**config.mk**
```make
export PLATFORM = ihp-sg13g2
export DESIGN_NAME = output_port_arbiter_flat
export DESIGN_NICKNAME = d
export VERILOG_FILES = /design/src/rtl/router_pkg.sv /design/src/rtl/output_port_arbiter_if.sv /design/src/rtl/rr_priority_pick.sv /design/src/rtl/output_port_arbiter.sv /design/src/flat_wrapper.sv
export SDC_FILE = /design/constraint.sdc
export NUM_CORES = 1
export LEC_CHECK = 0
export ABC_CLOCK_PERIOD_IN_PS = 4440
export BUFFER_PORTS_ARGS = -buffer_cell sg13g2_buf_2
export CORE_ASPECT_RATIO = 0.5
export CORE_MARGIN = 20
export CORE_UTILIZATION = 45
export DETAILED_ROUTE_END_ITERATION = 10
export GPL_ROUTABILITY_DRIVEN = 0
export HOLD_SLACK_MARGIN = 0.03
export PLACE_DENSITY = 0.66
export SLEW_MARGIN = 20
export SYNTH_ARGS = -nofsm -noshare
export SYNTH_HDL_FRONTEND = slang
export SYNTH_HIERARCHICAL = 1
export SYNTH_SLANG_ARGS = --single-unit
export TNS_END_PERCENT = 1
```
**constraint.sdc**
```tcl
create_clock -name clk -period 4.44 [get_ports clk]
set_input_delay 0.888 -clock clk [delete_from_list [all_inputs] [get_ports clk]]
set_output_delay 0.888 -clock clk [all_outputs]
set_load 0.05 [all_outputs]
```
**src/rtl/router_pkg.sv**
```systemverilog
// Shared router constants, arbiter state type and one-hot/index helpers.
package router_pkg;

  localparam int NPORTS = 16;
  localparam int PTR_W  = 4;

  typedef enum logic [1:0] {
    IDLE    = 2'd0,
    GRANT   = 2'd1,
    RELEASE = 2'd2
  } arb_state_t;

  function automatic logic [NPORTS-1:0] to_onehot(input logic [PTR_W-1:0] idx);
    return NPORTS'(1) << idx;
  endfunction

  // Assumes at most one bit set; zero maps to index 0.
  function automatic logic [PTR_W-1:0] to_index(input logic [NPORTS-1:0] oh);
    logic [PTR_W-1:0] idx;
    idx = '0;
    for (int i = 0; i < NPORTS; i++) begin
      if (oh[i]) idx = idx | PTR_W'(i);
    end
    return idx;
  endfunction

endpackage

```
**src/rtl/output_port_arbiter_if.sv**
```systemverilog
// Request/grant/data bundle between the input-port FSMs and one output arbiter.
interface output_port_arbiter_if;
  import router_pkg::*;

  logic [NPORTS-1:0] req_in;
  logic [NPORTS-1:0] din_in;
  logic [NPORTS-1:0] data_enable_in;
  logic [NPORTS-1:0] grant_out;
  logic              busy_out;
  logic              dout_out;
  logic              valido_n_out;

  modport master (
    output req_in, din_in, data_enable_in,
    input  grant_out, busy_out, dout_out, valido_n_out
  );

  modport slave (
    input  req_in, din_in, data_enable_in,
    output grant_out, busy_out, dout_out, valido_n_out
  );
endinterface

```
**src/rtl/rr_priority_pick.sv**
```systemverilog
// Rotating-priority picker: rotate requests by rr_ptr, take lowest set bit, un-rotate.
module rr_priority_pick
  import router_pkg::*;
(
  input  logic [NPORTS-1:0] req,
  input  logic [PTR_W-1:0]  rr_ptr,
  output logic              found,
  output logic [PTR_W-1:0]  winner
);

  logic [NPORTS-1:0] rot;
  logic [NPORTS-1:0] lowest;

  always_comb begin
    rot    = NPORTS'({req, req} >> rr_ptr);
    lowest = rot & (~rot + NPORTS'(1));
    found  = |req;
    winner = to_index(lowest) + rr_ptr;
  end

endmodule

```
**src/rtl/output_port_arbiter.sv**
```systemverilog
// Per-output round-robin arbiter with registered serial data mux.
//   state   | meaning
//   IDLE    | no owner, arbitrate among requests from rr_ptr
//   GRANT   | owner holds the port, its data is forwarded
//   RELEASE | one-cycle turnaround, grant low, still busy
module output_port_arbiter
  import router_pkg::*;
(
  input  logic                  clk,
  input  logic                  reset_n,
  output_port_arbiter_if.slave  bus
);

  arb_state_t        state_q, state_d;
  logic [PTR_W-1:0]  owner_q, owner_d;
  logic [PTR_W-1:0]  rr_ptr_q, rr_ptr_d;
  logic [NPORTS-1:0] grant_q, grant_d;
  logic              busy_q, busy_d;
  logic              dout_q, dout_d;
  logic              valid_n_q, valid_n_d;

  logic              found;
  logic [PTR_W-1:0]  winner;

  rr_priority_pick u_pick (
    .req    (bus.req_in),
    .rr_ptr (rr_ptr_q),
    .found  (found),
    .winner (winner)
  );

  always_comb begin
    state_d   = state_q;
    owner_d   = owner_q;
    rr_ptr_d  = rr_ptr_q;
    grant_d   = grant_q;
    busy_d    = busy_q;
    dout_d    = 1'b0;
    valid_n_d = 1'b1;

    unique case (state_q)
      IDLE: begin
        busy_d  = 1'b0;
        grant_d = '0;
        if (found) begin
          owner_d = winner;
          grant_d = to_onehot(winner);
          busy_d  = 1'b1;
          state_d = GRANT;
        end
      end
      GRANT: begin
        dout_d    = bus.din_in[owner_q];
        valid_n_d = ~bus.data_enable_in[owner_q];
        if (!bus.req_in[owner_q]) begin
          grant_d  = '0;
          rr_ptr_d = owner_q + PTR_W'(1);
          state_d  = RELEASE;
        end
      end
      RELEASE: begin
        grant_d = '0;
        busy_d  = 1'b0;
        state_d = IDLE;
      end
      default: begin
        grant_d = '0;
        busy_d  = 1'b0;
        state_d = IDLE;
      end
    endcase
  end

  always_ff @(posedge clk) begin
    if (!reset_n) begin
      state_q   <= IDLE;
      owner_q   <= '0;
      rr_ptr_q  <= '0;
      grant_q   <= '0;
      busy_q    <= 1'b0;
      dout_q    <= 1'b0;
      valid_n_q <= 1'b1;
    end else begin
      state_q   <= state_d;
      owner_q   <= owner_d;
      rr_ptr_q  <= rr_ptr_d;
      grant_q   <= grant_d;
      busy_q    <= busy_d;
      dout_q    <= dout_d;
      valid_n_q <= valid_n_d;
    end
  end

  assign bus.grant_out    = grant_q;
  assign bus.busy_out     = busy_q;
  assign bus.dout_out     = dout_q;
  assign bus.valido_n_out = valid_n_q;

endmodule
```
**src/flat_wrapper.sv**
```systemverilog
// flat-port wrapper written by rule: the top's interface ports become plain ports
module output_port_arbiter_flat import router_pkg::*;
  (clk, reset_n, bus_req_in, bus_din_in, bus_data_enable_in, bus_grant_out, bus_busy_out, bus_dout_out, bus_valido_n_out);
  output_port_arbiter_if bus_i ();
  input  logic clk;
  input  logic reset_n;
  input wire logic [$bits(bus_i.req_in)-1:0] bus_req_in;
  input wire logic [$bits(bus_i.din_in)-1:0] bus_din_in;
  input wire logic [$bits(bus_i.data_enable_in)-1:0] bus_data_enable_in;
  output wire logic [$bits(bus_i.grant_out)-1:0] bus_grant_out;
  output wire logic [$bits(bus_i.busy_out)-1:0] bus_busy_out;
  output wire logic [$bits(bus_i.dout_out)-1:0] bus_dout_out;
  output wire logic [$bits(bus_i.valido_n_out)-1:0] bus_valido_n_out;
  assign bus_i.req_in = bus_req_in;
  assign bus_i.din_in = bus_din_in;
  assign bus_i.data_enable_in = bus_data_enable_in;
  assign bus_grant_out = bus_i.grant_out;
  assign bus_busy_out = bus_i.busy_out;
  assign bus_dout_out = bus_i.dout_out;
  assign bus_valido_n_out = bus_i.valido_n_out;
  output_port_arbiter u_core (.clk(clk), .reset_n(reset_n), .bus(bus_i));
endmodule
```
**ihp-sg13g2_excerpts/config.mk**
```make
# Some lines of ihp-sg13g2/config.mk
# The design's config.mk overrides what is set with ?=.
export DONT_USE_CELLS += \
sg13g2_lgcp_1 \
sg13g2_sighold \
sg13g2_slgcp_1 \
sg13g2_dfrbp_2
export IO_PLACER_V ?= Metal2
export IO_PLACER_H ?= Metal3
export MIN_ROUTING_LAYER    ?= Metal2
export MAX_ROUTING_LAYER    ?= Metal5
```
**ihp-sg13g2_excerpts/tech.lef**
```lef
# Some lines of ihp-sg13g2/lef/sg13g2_tech.lef
LAYER Metal1
  TYPE ROUTING ;
  DIRECTION HORIZONTAL ;
  PITCH 0.42 ;
  WIDTH 0.16 ;
END Metal1
LAYER Metal2
  TYPE ROUTING ;
  DIRECTION VERTICAL ;
  PITCH 0.48 ;
  WIDTH 0.20 ;
END Metal2
LAYER Metal3
  TYPE ROUTING ;
  DIRECTION HORIZONTAL ;
  PITCH 0.42 ;
  WIDTH 0.20 ;
END Metal3
LAYER Metal4
  TYPE ROUTING ;
  DIRECTION VERTICAL ;
  PITCH 0.48 ;
  WIDTH 0.20 ;
END Metal4
LAYER Metal5
  TYPE ROUTING ;
  DIRECTION HORIZONTAL ;
  PITCH 0.42 ;
  WIDTH 0.20 ;
END Metal5
# Some lines of ihp-sg13g2/lef/sg13g2_stdcell.lef
SITE CoreSite
  CLASS CORE ;
  SIZE 0.48 BY 3.78 ;
END CoreSite
```
**ihp-sg13g2_excerpts/setRC.tcl**
```tcl
# Some lines of ihp-sg13g2/setRC.tcl
# Resistance in kohm and capacitance in pF, per um of wire. Final timing uses extracted values instead.
set_layer_rc -layer Metal2 -resistance 2.53519E-03 -capacitance 1.69121E-04
set_layer_rc -layer Metal3 -resistance 1.54329E-03 -capacitance 1.82832E-04
set_layer_rc -layer Metal4 -resistance 6.31424E-04 -capacitance 1.66454E-04
set_layer_rc -layer Metal5 -resistance 6.84051E-04 -capacitance 8.57431E-05
set_wire_rc -signal -resistance 2.07259E-03 -capacitance 1.73072E-04
set_wire_rc -clock -resistance 2.48603E-03 -capacitance 1.44812E-04
```
**ihp-sg13g2_excerpts/cells.lib**
```liberty
/* Excerpt of the cell library that the flow read, with its values unchanged. It holds, for a
   selection of cell families, the type with the most instances after synthesis of the first run.
   Some cells of the worst setup path after layout of the first run are included. Some of that
   path's arcs have their delay table, with only the index points near the path's slews and loads.
   Where several tables fit an arc's edges, the slowest sets its delay; tables that set no delay on
   this path are left out. Further tables are examples, with their first few index points only.
   Everything else is left out. */
/* ihp-sg13g2/lib/sg13g2_stdcell_typ_1p20V_25C.lib */
library (sg13g2_stdcell_typ_1p20V_25C) {
  delay_model : table_lookup;
  capacitive_load_unit (1,pf);
  leakage_power_unit : "1pW";
  time_unit : "1ns";
  voltage_unit : "1V";
  nom_temperature : 25;
  nom_voltage : 1.2;
  operating_conditions (sg13g2_stdcell_typ_1p20V_25C) {
    process : 1;
    temperature : 25;
    voltage : 1.2;
  }
  lu_table_template (TIMING_DELAY_7x7ds1) {
    variable_1 : input_net_transition;
    variable_2 : total_output_net_capacitance;
  }
  power_lut_template (passive_POWER_7x1ds1) {
    variable_1 : input_transition_time;
  }
  cell (sg13g2_a221oi_1) {
    area : 14.5152;
    pin (Y) {
      direction : "output";
      function : "!((A1*A2)+(B1*B2)+C1)";
      max_capacitance : 0.3;
      timing () {
        related_pin : "A2";
        timing_sense : negative_unate;
        timing_type : combinational;
        when : "(A1 * B1 * !B2 * !C1)";
        cell_rise (TIMING_DELAY_7x7ds1) {
          index_1 ("0.0186, 0.0966, 0.174, 0.3294");
          index_2 ("0.001, 0.0234");
          values ( \
            "0.118621, 0.318279", \
            "0.148888, 0.349803", \
            "0.16945, 0.373222", \
            "0.200227, 0.415539" \
          );
        }
      }
    }
    pin (A1) {
      direction : "input";
      capacitance : 0.00296655;
    }
    pin (A2) {
      direction : "input";
      capacitance : 0.00300247;
    }
    pin (B1) {
      direction : "input";
      capacitance : 0.00292453;
    }
    pin (B2) {
      direction : "input";
      capacitance : 0.00302059;
    }
    pin (C1) {
      direction : "input";
      capacitance : 0.0028559;
    }
  }
  cell (sg13g2_a22oi_1) {
    area : 10.8486;
    cell_leakage_power : 138.865;
    pin (Y) {
      direction : "output";
      function : "!((A1*A2)+(B1*B2))";
      max_capacitance : 0.3;
    }
    pin (A1) {
      direction : "input";
      capacitance : 0.00310361;
    }
    pin (A2) {
      direction : "input";
      capacitance : 0.00309569;
    }
    pin (B1) {
      direction : "input";
      capacitance : 0.00303787;
    }
    pin (B2) {
      direction : "input";
      capacitance : 0.00301539;
    }
  }
  cell (sg13g2_dfrbpq_1) {
    area : 48.9888;
    cell_leakage_power : 510.516;
    pin (Q) {
      direction : "output";
      function : "IQ";
      max_capacitance : 0.3;
      timing () {
        related_pin : "CLK";
        timing_sense : non_unate;
        timing_type : rising_edge;
        cell_rise (TIMING_DELAY_7x7ds1) {
          index_1 ("0.0186, 0.0966, 0.174");
          index_2 ("0.039, 0.0648, 0.108");
          values ( \
            "0.264872, 0.336742, 0.456284", \
            "0.303134, 0.374646, 0.494267", \
            "0.328671, 0.400172, 0.519756" \
          );
        }
      }
    }
    pin (CLK) {
      direction : "input";
      capacitance : 0.00276968;
      internal_power () {
        rise_power (passive_POWER_7x1ds1) {
          index_1 ("0.0186, 0.0966");
          values ( \
            "0.0110468, 0.0106605" \
          );
        }
      }
    }
    pin (D) {
      direction : "input";
      capacitance : 0.00141962;
    }
    pin (RESET_B) {
      direction : "input";
      capacitance : 0.00508666;
    }
    ff (IQ,IQN) {
      clear : "RESET_B'";
      clocked_on : "CLK";
      next_state : "D";
    }
  }
  cell (sg13g2_mux2_1) {
    area : 18.144;
    cell_leakage_power : 246.339;
    pin (X) {
      direction : "output";
      function : "(!S*A0)+(S*A1)";
      max_capacitance : 0.3;
      timing () {
        related_pin : "S";
        timing_sense : negative_unate;
        timing_type : combinational;
        when : "(A0 * !A1)";
        cell_fall (TIMING_DELAY_7x7ds1) {
          index_1 ("0.0966, 0.174");
          index_2 ("0.001, 0.0234");
          values ( \
            "0.171992, 0.237997", \
            "0.193266, 0.259153" \
          );
        }
      }
    }
    pin (A0) {
      direction : "input";
      capacitance : 0.00278055;
    }
    pin (A1) {
      direction : "input";
      capacitance : 0.00288461;
    }
    pin (S) {
      direction : "input";
      capacitance : 0.00505031;
    }
  }
  cell (sg13g2_nand2_1) {
    area : 7.2576;
    cell_leakage_power : 81.2456;
    pin (Y) {
      direction : "output";
      function : "!(A*B)";
      max_capacitance : 0.3;
      timing () {
        related_pin : "A";
        timing_sense : negative_unate;
        timing_type : combinational;
        cell_fall (TIMING_DELAY_7x7ds1) {
          index_1 ("0.174, 0.3294, 0.6408");
          index_2 ("0.001, 0.0234, 0.039");
          values ( \
            "0.0657727, 0.201198, 0.27019", \
            "0.083334, 0.257155, 0.338092", \
            "0.108238, 0.339725, 0.442995" \
          );
        }
      }
    }
    pin (A) {
      direction : "input";
      capacitance : 0.00288593;
    }
    pin (B) {
      direction : "input";
      capacitance : 0.00297812;
    }
  }
  cell (sg13g2_nor2_1) {
    area : 7.2576;
    cell_leakage_power : 82.9235;
    pin (Y) {
      direction : "output";
      function : "!(A+B)";
      max_capacitance : 0.3;
    }
    pin (A) {
      direction : "input";
      capacitance : 0.00304068;
    }
    pin (B) {
      direction : "input";
      capacitance : 0.00291906;
    }
  }
}
```
* Use of the excerpt's cells after synthesis of the first run
Cells by type:
- mux2_1 | number 39, total area 707.6 µm²
- nand2_1 | number 32, total area 232.2 µm²
- dfrbpq_1 | number 29, total area 1420.7 µm²
- nor2_1 | number 29, total area 210.5 µm²
- a22oi_1 | number 24, total area 260.4 µm²
- a221oi_1 | number 6, total area 87.1 µm²
- other types (30) | number 215, total area 3044.6 µm²
- all cells | number 374, total area 5963.0 µm²

* Worst setup path after layout of the first run, arc by arc
Loads are pin plus wire capacitance. Wire resistance can move a delay away from a plain table lookup.
Launch: path type register to register, clock arrival at the launching flip-flop 0.1653 ns
Arcs:
- dfrbpq_1 | timing arc CLK->Q, transitions rise->rise, input wire delay 0.0000 ns, input slew 0.0247 ns, load capacitance 0.0771 pF, arc delay 0.3723 ns
- buf_1 | timing arc A->X, transitions rise->rise, input wire delay 0.0023 ns, input slew 0.3149 ns, load capacitance 0.0554 pF, arc delay 0.2884 ns
- buf_1 | timing arc A->X, transitions rise->rise, input wire delay 0.0011 ns, input slew 0.2308 ns, load capacitance 0.0410 pF, arc delay 0.2315 ns
- mux2_1 | timing arc S->X, transitions rise->fall, input wire delay 0.0003 ns, input slew 0.1727 ns, load capacitance 0.0085 pF, arc delay 0.2150 ns
- a221oi_1 | timing arc A2->Y, transitions fall->rise, input wire delay 0.0001 ns, input slew 0.0502 ns, load capacitance 0.0197 pF, arc delay 0.2978 ns
- and3_1 | timing arc C->X, transitions rise->rise, input wire delay 0.0004 ns, input slew 0.3021 ns, load capacitance 0.0044 pF, arc delay 0.1911 ns
- a22oi_1 | timing arc B2->Y, transitions rise->fall, input wire delay 0.0000 ns, input slew 0.0412 ns, load capacitance 0.0150 pF, arc delay 0.1036 ns
- nor3_2 | timing arc A->Y, transitions fall->rise, input wire delay 0.0002 ns, input slew 0.1248 ns, load capacitance 0.0099 pF, arc delay 0.1410 ns
- and3_1 | timing arc B->X, transitions rise->rise, input wire delay 0.0001 ns, input slew 0.1092 ns, load capacitance 0.0042 pF, arc delay 0.1446 ns
- a22oi_1 | timing arc B1->Y, transitions rise->fall, input wire delay 0.0000 ns, input slew 0.0390 ns, load capacitance 0.0234 pF, arc delay 0.1422 ns
- a221oi_1 | timing arc A2->Y, transitions fall->rise, input wire delay 0.0002 ns, input slew 0.1657 ns, load capacitance 0.0034 pF, arc delay 0.1891 ns
- nand3b_1 | timing arc A_N->Y, transitions rise->rise, input wire delay 0.0000 ns, input slew 0.1166 ns, load capacitance 0.0072 pF, arc delay 0.1118 ns
- xnor2_1 | timing arc B->Y, transitions rise->rise, input wire delay 0.0001 ns, input slew 0.0546 ns, load capacitance 0.0208 pF, arc delay 0.1809 ns
- nand2_1 | timing arc A->Y, transitions rise->fall, input wire delay 0.0003 ns, input slew 0.1979 ns, load capacitance 0.0131 pF, arc delay 0.1448 ns
- nor2_1 | timing arc B->Y, transitions fall->rise, input wire delay 0.0001 ns, input slew 0.1148 ns, load capacitance 0.0078 pF, arc delay 0.1066 ns
- nand4_1 | timing arc D->Y, transitions rise->fall, input wire delay 0.0000 ns, input slew 0.0937 ns, load capacitance 0.0059 pF, arc delay 0.1475 ns
- a22oi_1 | timing arc B2->Y, transitions fall->rise, input wire delay 0.0001 ns, input slew 0.1282 ns, load capacitance 0.0038 pF, arc delay 0.1023 ns
End of the path: arrival 3.2812 ns, required time 4.4726 ns, path slack 1.1913 ns

==> results.toml, run 1 <==
[cts]
clk_latency_ns = 0.17
cts_resized = 0
cts_hold_buffers = 0
cts_buffers = 9
ctsLongestPathBuffers = 2
cts_sinks = 29
cts.clk_slew.worst_paths_ns = 0.03
root_buffer = "buf_8"
post-cts-setup-buffers = 0
cts_max_level = 3
cts_tree = "built"

[route]
wl_um = 13200
detail-route-antenna-nets = 0
via_count = 3093
drc = 0
drt_iter0_drc = 122
dr.pass1.iters = 4
viasPerCell = 6.38
wl_per_cell_um = 27.3

[setup_path]
cp_max_fo = 8
crit_arrival_ns = 3.28
critPathRequiredTime_ns = 4.47
end_kind = "register"
cp-start-kind = "register"
r2r_cells = 16
criticalPathCategory = "register to register"

[logic_synthesis]
yosys_warnings = 5
ys_seq_area_share_pct = 23.8
synth_comb_area_leader = "multiplexers"
synth-seq-cells = 29
synth_mux_area_share_pct = 31.0
ys.flop_type = "dfrbpq_1"
syn_avg_cell_area_um2 = 15.9
synth_cells = 374
netlist_top_cells_area = "dfrbpq_1 (24%), mux4_1 (19%), mux2_1 (12%)"
synth.top_cell.area_share_pct = 23.8
synth-compound-area-share_pct = 13.6
synth_top_area_cell = "dfrbpq_1"
yosys.area_share.simple_pct = 21.1
ys_types = 36
synthXorXnorAreaFrac_pct = 2.43
syn_area_mm2 = 0.00596

[placement]
dp_worst_setup_slack_ns = 1.10
dpl_cell_area_mm2 = 0.00665
port_buffers = 68
dp_cells = 473
hpwl_um = 10900

[power]
p_per_area_mw_per_mm2 = 143
swShare_pct = 28.8
cellLeakagePower_nw = 368
p_total_mw = 0.984
power.switching_mw = 0.283
combPwrFrac_pct = 35.6
p_int_mw = 0.700
power_frac_seq_pct = 41.2
peakVddDrop_mv = 2.88
p_clk_share_pct = 23.1

[timing]
skew_ns = 0.00236
max_slew_margin_pct = 87.4
setup_slack_ns = 1.19
tns_ns = 0
hold_violations = 0
drv_fanout = 0
rsz0062_at_grt = "no"
fin_crit_ns = 3.25
period_share_pct = 73.2
holdWs_ns = 0.300
final-setup-viol-count = 0
fmax_mhz = 308
slew_violations = 0
worst_pin_slew_ns = 0.315

[finish]
final_util_pct = 56.1
area_delta_synth_final_pct = 15.3
fin_cells = 485
drive_gt1_share_pct = 16.9
fin_nets = 534
n_antenna_cell = 0
final_design_area_no_fill_mm2 = 0.00687

[die]
start_util_pct = 48.6
row_count = 20
dieArea_mm2 = 0.0246
io_pins = 69
die_h_um = 121
die-width_um = 203
taps = 0
core_area_mm2 = 0.0123

[global_route]
globalRouteOverflowTotal = 0
grt_pass1_wl_um = 20500
grt_usage_pct = 7.12
grt_start_max_net_pins = 9
grt_antenna_before_repair = 0
grt_pass1_vias = 3195

[outcome]
status = "completed"

[run]
drv_cap = 0

[worst_hold_path]
hold-path-cell-count = 2
hold_path.class = "register to register"
cell usage after synthesis (7+ instances only):
master and instances:
nand2_1 32, xnor2_1 7, nor2_1 29, nor2b_1 8, o21ai_1 16, a21oi_1 18
buf_1 10, dfrbpq_1 29, and2_1 16, mux4_1 30, mux2_1 39, a22oi_1 24
nand3_1 10, a21o_1 11, inv_1 22, buf_2 7, nand2b_1 9
power groups by stage:
stage | Sequential, mW | Combinational [mW] | Clock, mW
floorplan | 0.427 | 0.260 | 0
global placement | 0.408 | 0.345 | 0
detailed placement | 0.409 | 0.348 | 0
CTS | 0.406 | 0.349 | 0.232
global route | 0.408 | 0.380 | 0.242
finish | 0.406 | 0.350 | 0.228
cells by family (layout without fill, tap and decap cells):
logic type,count (synthesis),in the layout
simple gates,141,141
xor+xnor,10,10
compound gates,76,76
flops,29,29
other cells,1,29
mux,69,69
buf+inv,48,131
flip-flops by register name, indices dropped and copies added (netlist names):
signal	flops
u_core/bus.grant_out	16
u_core/owner_q	4
u_core/rr_ptr_q	4
u_core/state_q	2
u_core/bus.busy_out	1
u_core/bus.dout_out	1
u_core/bus.valido_n_out	1
worst paths after layout:
path,startpoint,end,slack [ns]
worst min register to register,u_core/bus.grant_out[9]$_SDFFE_PN0P_,u_core/bus.grant_out[9]$_SDFFE_PN0P_,0.30
worst max-delay path,u_core/rr_ptr_q[1]$_SDFFE_PN0P_,u_core/bus.grant_out[14]$_SDFFE_PN0P_,1.19
worst max register to register,u_core/rr_ptr_q[1]$_SDFFE_PN0P_,u_core/bus.grant_out[14]$_SDFFE_PN0P_,1.19
worst min-delay path,u_core/bus.grant_out[9]$_SDFFE_PN0P_,u_core/bus.grant_out[9]$_SDFFE_PN0P_,0.30
cell type report:
class / instances / area [µm²]
clock buffer: 9 / 212
sequential: 29 / 1420
fill: 708 / 5390
inverter: 23 / 127
multi-input combinational: 296 / 4070
tie: 29 / 210
timing repair buffer: 96 / 820
clock inverter: 3 / 16.3
layout by cell type, fill, tap and decap left out:
cell	count
inv_1	25
mux4_1	30
and3_1	3
nor4_1	5
nand2_1	32
xnor2_1	7
a221oi_1	6
a21o_1	11
and4_1	3
nand3_1	10
dfrbpq_1	29
nor3_1	6
buf_2	68
buf_8	9
nand4_1	3
nor2_2	1
o21ai_1	16
nor3_2	2
a21oi_2	1
tiehi	29
a22oi_1	24
and2_1	16
xor2_1	3
mux2_1	39
nand2b_1	9
nor2b_1	8
nand3b_1	5
buf_1	28
or3_1	3
nor2_1	29
inv_2	1
or2_1	5
a21oi_1	18
or4_1	1
metal layers:
| layer | GRT usage, % | wire, µm | part of all wire, % | vias to the layer above |
|---|---|---|---|---|
| Metal3 | 11.7 | 6100 | 46 | 41 |
| Metal2 | 17.6 | 6880 | 52 | 1428 |
| Metal1 | - | - | - | 1624 |
| Metal5 | 0 | 0 | 0 | - |
| Metal4 | 0 | 263 | 2.0 | 0 |
critical path: stages, from the launching register on:
cell and delay [ns]:
dfrbpq_1 0.37, buf_1 0.29, buf_1 0.23, mux2_1 0.22, a221oi_1 0.30, and3_1 0.19
a22oi_1 0.10, nor3_2 0.14, and3_1 0.14, a22oi_1 0.14, a221oi_1 0.19, nand3b_1 0.11
xnor2_1 0.18, nand2_1 0.14, nor2_1 0.11, nand4_1 0.15, a22oi_1 0.10
No activity file was read; power rests on OpenSTA's default activity.
==> run 2: changes to the inputs <==
--- a/config.mk
+++ b/config.mk
@@ -5,7 +5,8 @@
 export SDC_FILE = /design/constraint.sdc
 export NUM_CORES = 1
 export LEC_CHECK = 0
-export ABC_CLOCK_PERIOD_IN_PS = 4440
+export ABC_AREA = 1
+export ABC_CLOCK_PERIOD_IN_PS = 3200
 export BUFFER_PORTS_ARGS = -buffer_cell sg13g2_buf_2
 export CORE_ASPECT_RATIO = 0.5
 export CORE_MARGIN = 20
==> constraint.sdc (replaced) <==
create_clock -name clk -period 3.2 [get_ports clk]
set_input_delay 0.64 -clock clk [delete_from_list [all_inputs] [get_ports clk]]
set_output_delay 0.64 -clock clk [all_outputs]
set_load 0.05 [all_outputs]
==> run 2 against run 1 <==
Sequential share of layout area increased by 1.2 points. Non-clock buffer count up 2. Fmax up 13%. Critical endpoint is now u_core/bus.grant_out[12]$_SDFFE_PN0P_. Die area fell by 2.5%. Global-route usage up 0.43 points. Worst setup slack lost 0.86 ns. Final area decreased by 5.3%.
==> results.toml, run 2 <==
[die]
die_h_um = 120
start_util_pct = 47.7
dieArea_mm2 = 0.0240
io_pins = 69
die-width_um = 200
row_count = 20
taps = 0
core_area_mm2 = 0.0121

[logic_synthesis]
ys_types = 33
synth-seq-cells = 29
synthTopCellsByCount = "nand3_1 (138), nand2_1 (89), a21oi_1 (31)"
synth.most_common_cell = "nand3_1"
netlist_top_cells_area = "dfrbpq_1 (25%), nand3_1 (22%), nand2_1 (11%)"
syn_avg_cell_area_um2 = 11.9
synth_top_area_cell = "dfrbpq_1"
yosys_warnings = 5
synth.top_cell.area_share_pct = 24.7
synth_cells = 483
ys.flop_type = "dfrbpq_1"
ys_seq_area_share_pct = 24.7
syn_area_mm2 = 0.00576

[route]
drc = 0
via_count = 3423
wl_per_cell_um = 22.1
viasPerCell = 5.72
wl_um = 13200
detail-route-antenna-nets = 0
drt_iter0_drc = 182
dr.pass1.iters = 4

[finish]
fin_cells = 598
layout_common_cells = "nand3_1 (138), nand2_1 (89), buf_2 (69)"
final_util_pct = 53.9
area_delta_synth_final_pct = 13.0
drive_gt1_share_pct = 20.6
mostFrequentLayoutCell = "nand3_1"
n_antenna_cell = 0
fin_nets = 647
largest_reg_flops = 16

[global_route]
grt_pass1_wl_um = 20900
grt_pass1_vias = 3390
grt_antenna_before_repair = 0
grt_start_max_net_pins = 9
globalRouteOverflowTotal = 0
grt_usage_pct = 7.55

[cts]
cts_hold_buffers = 0
cts_buffers = 9
ctsLongestPathBuffers = 2
post-cts-setup-buffers = 0
cts_resized = 0
root_buffer = "buf_8"
cts.clk_slew.worst_paths_ns = 0.02
cts_sinks = 29
cts_max_level = 3
clk_latency_ns = 0.17
cts_tree = "built"

[setup_path]
end_kind = "register"
cp-start-kind = "register"
crit_arrival_ns = 2.91
r2r_start = "u_core/rr_ptr_q[0]$_SDFFE_PN0P_"
crit_start = "u_core/rr_ptr_q[0]$_SDFFE_PN0P_"
r2r_slack_ns = 0.33
r2r_cells = 20
critPathRequiredTime_ns = 3.24
criticalPathCategory = "register to register"
crit_end = "u_core/bus.grant_out[12]$_SDFFE_PN0P_"
r2r-end = "u_core/bus.grant_out[12]$_SDFFE_PN0P_"
cp_max_fo = 8

[power]
p_total_mw = 2.91
peakVddDrop_mv = 9.34
p_per_area_mw_per_mm2 = 447
cellLeakagePower_nw = 368

[placement]
dp_cells = 586
port_buffers = 68
hpwl_um = 11000

[timing]
fin_crit_ns = 2.87
tns_ns = 0
final-setup-viol-count = 0
worst_pin_slew_ns = 0.307
skew_ns = 0.00194
rsz0062_at_grt = "no"
drv_fanout = 0
holdWs_ns = 0.302
max_slew_margin_pct = 87.8
period_share_pct = 89.7
hold_violations = 0
fmax_mhz = 348
slew_violations = 0

[worst_hold_path]
hold_path.class = "register to register"
hp-start = "u_core/bus.grant_out[8]$_SDFFE_PN0P_"

[outcome]
status = "completed"

[run]
drv_cap = 0
## run 2: cell types whose count changed after synthesis, moves of 17 or more
cell | before | now
a22oi_1 | 24 | 2
mux2_1 | 39 | 1
mux4_1 | 30 | 0
nand2_1 | 32 | 89
nand2_2 | 0 | 29
nand2b_1 | 9 | 26
nand3_1 | 10 | 138
## run 2: area by class of cell
class	instances	area, µm²
fill	757	5570
inverter	32	234
multi-input combinational	398	3580
clock inverter	3	16.3
timing repair buffer	98	836
tie	29	210
sequential	29	1420
clock buffer	9	212
## run 2: report_power, final
group / internal (mW) / total (mW) / switching (mW)
registers: 0.652 / 0.723 / 0.0702
logic: 0.627 / 1.87 / 1.24
clock network: 0.208 / 0.318 / 0.109
total: 1.49 / 2.91 / 1.42
## run 2: worst min-delay path by stage
stage          slack [ns]  cells after the start                               endpoint
3_5_place_dp         0.29                      2   u_core/bus.grant_out[1]$_SDFFE_PN0P_
6_report             0.30                      2   u_core/bus.grant_out[8]$_SDFFE_PN0P_
2_1_floorplan        0.32                      4        u_core/rr_ptr_q[2]$_SDFFE_PN0P_
5_1_grt              0.31                      2   u_core/bus.grant_out[8]$_SDFFE_PN0P_
4_1_cts              0.30                      2  u_core/bus.grant_out[14]$_SDFFE_PN0P_
3_3_place_gp         0.29                      2  u_core/bus.grant_out[12]$_SDFFE_PN0P_
## run 2: logic make-up after synthesis
logic type / synth area share, %
simple gates: 52.8
flops: 24.7
xor+xnor: 1.76
other cells: 0.126
buf+inv: 13.1
compound gates: 7.24
mux: 0.315
## run 2: per-layer routing
layer	routed length [µm]	share of wire [%]	vias up	global-route usage, %
Metal5	0	0	-	0
Metal4	195	1.5	0	0
Metal1	-	-	1851	-
Metal3	5530	42	44	11.3
Metal2	7510	57	1528	20.0
## run 2: critical path, cell delays in order, from the launching register on
cell	delay, ns
dfrbpq_1	0.37
inv_16	0.06
buf_1	0.17
nand2_1	0.08
nand3_1	0.10
nand3_1	0.08
nand3_1	0.13
nand2_2	0.07
nand2_1	0.09
nor2b_2	0.07
nand3_1	0.15
nor2b_2	0.12
nand3_1	0.11
nand3_1	0.11
nand3_1	0.14
nand2_2	0.06
xor2_1	0.24
inv_1	0.19
nor3_1	0.20
nand2_1	0.10
a21oi_1	0.10
## run 2: metrics by stage
stage / setup slack [ns] / area (µm²)
4_1_cts: 0.335 / 6510
2_1_floorplan: 0.798 / 5970
6_report: 0.330 / 6510
3_3_place_gp: 0.336 / 6280
5_1_grt: 0.0232 / 6510
3_5_place_dp: 0.236 / 6280
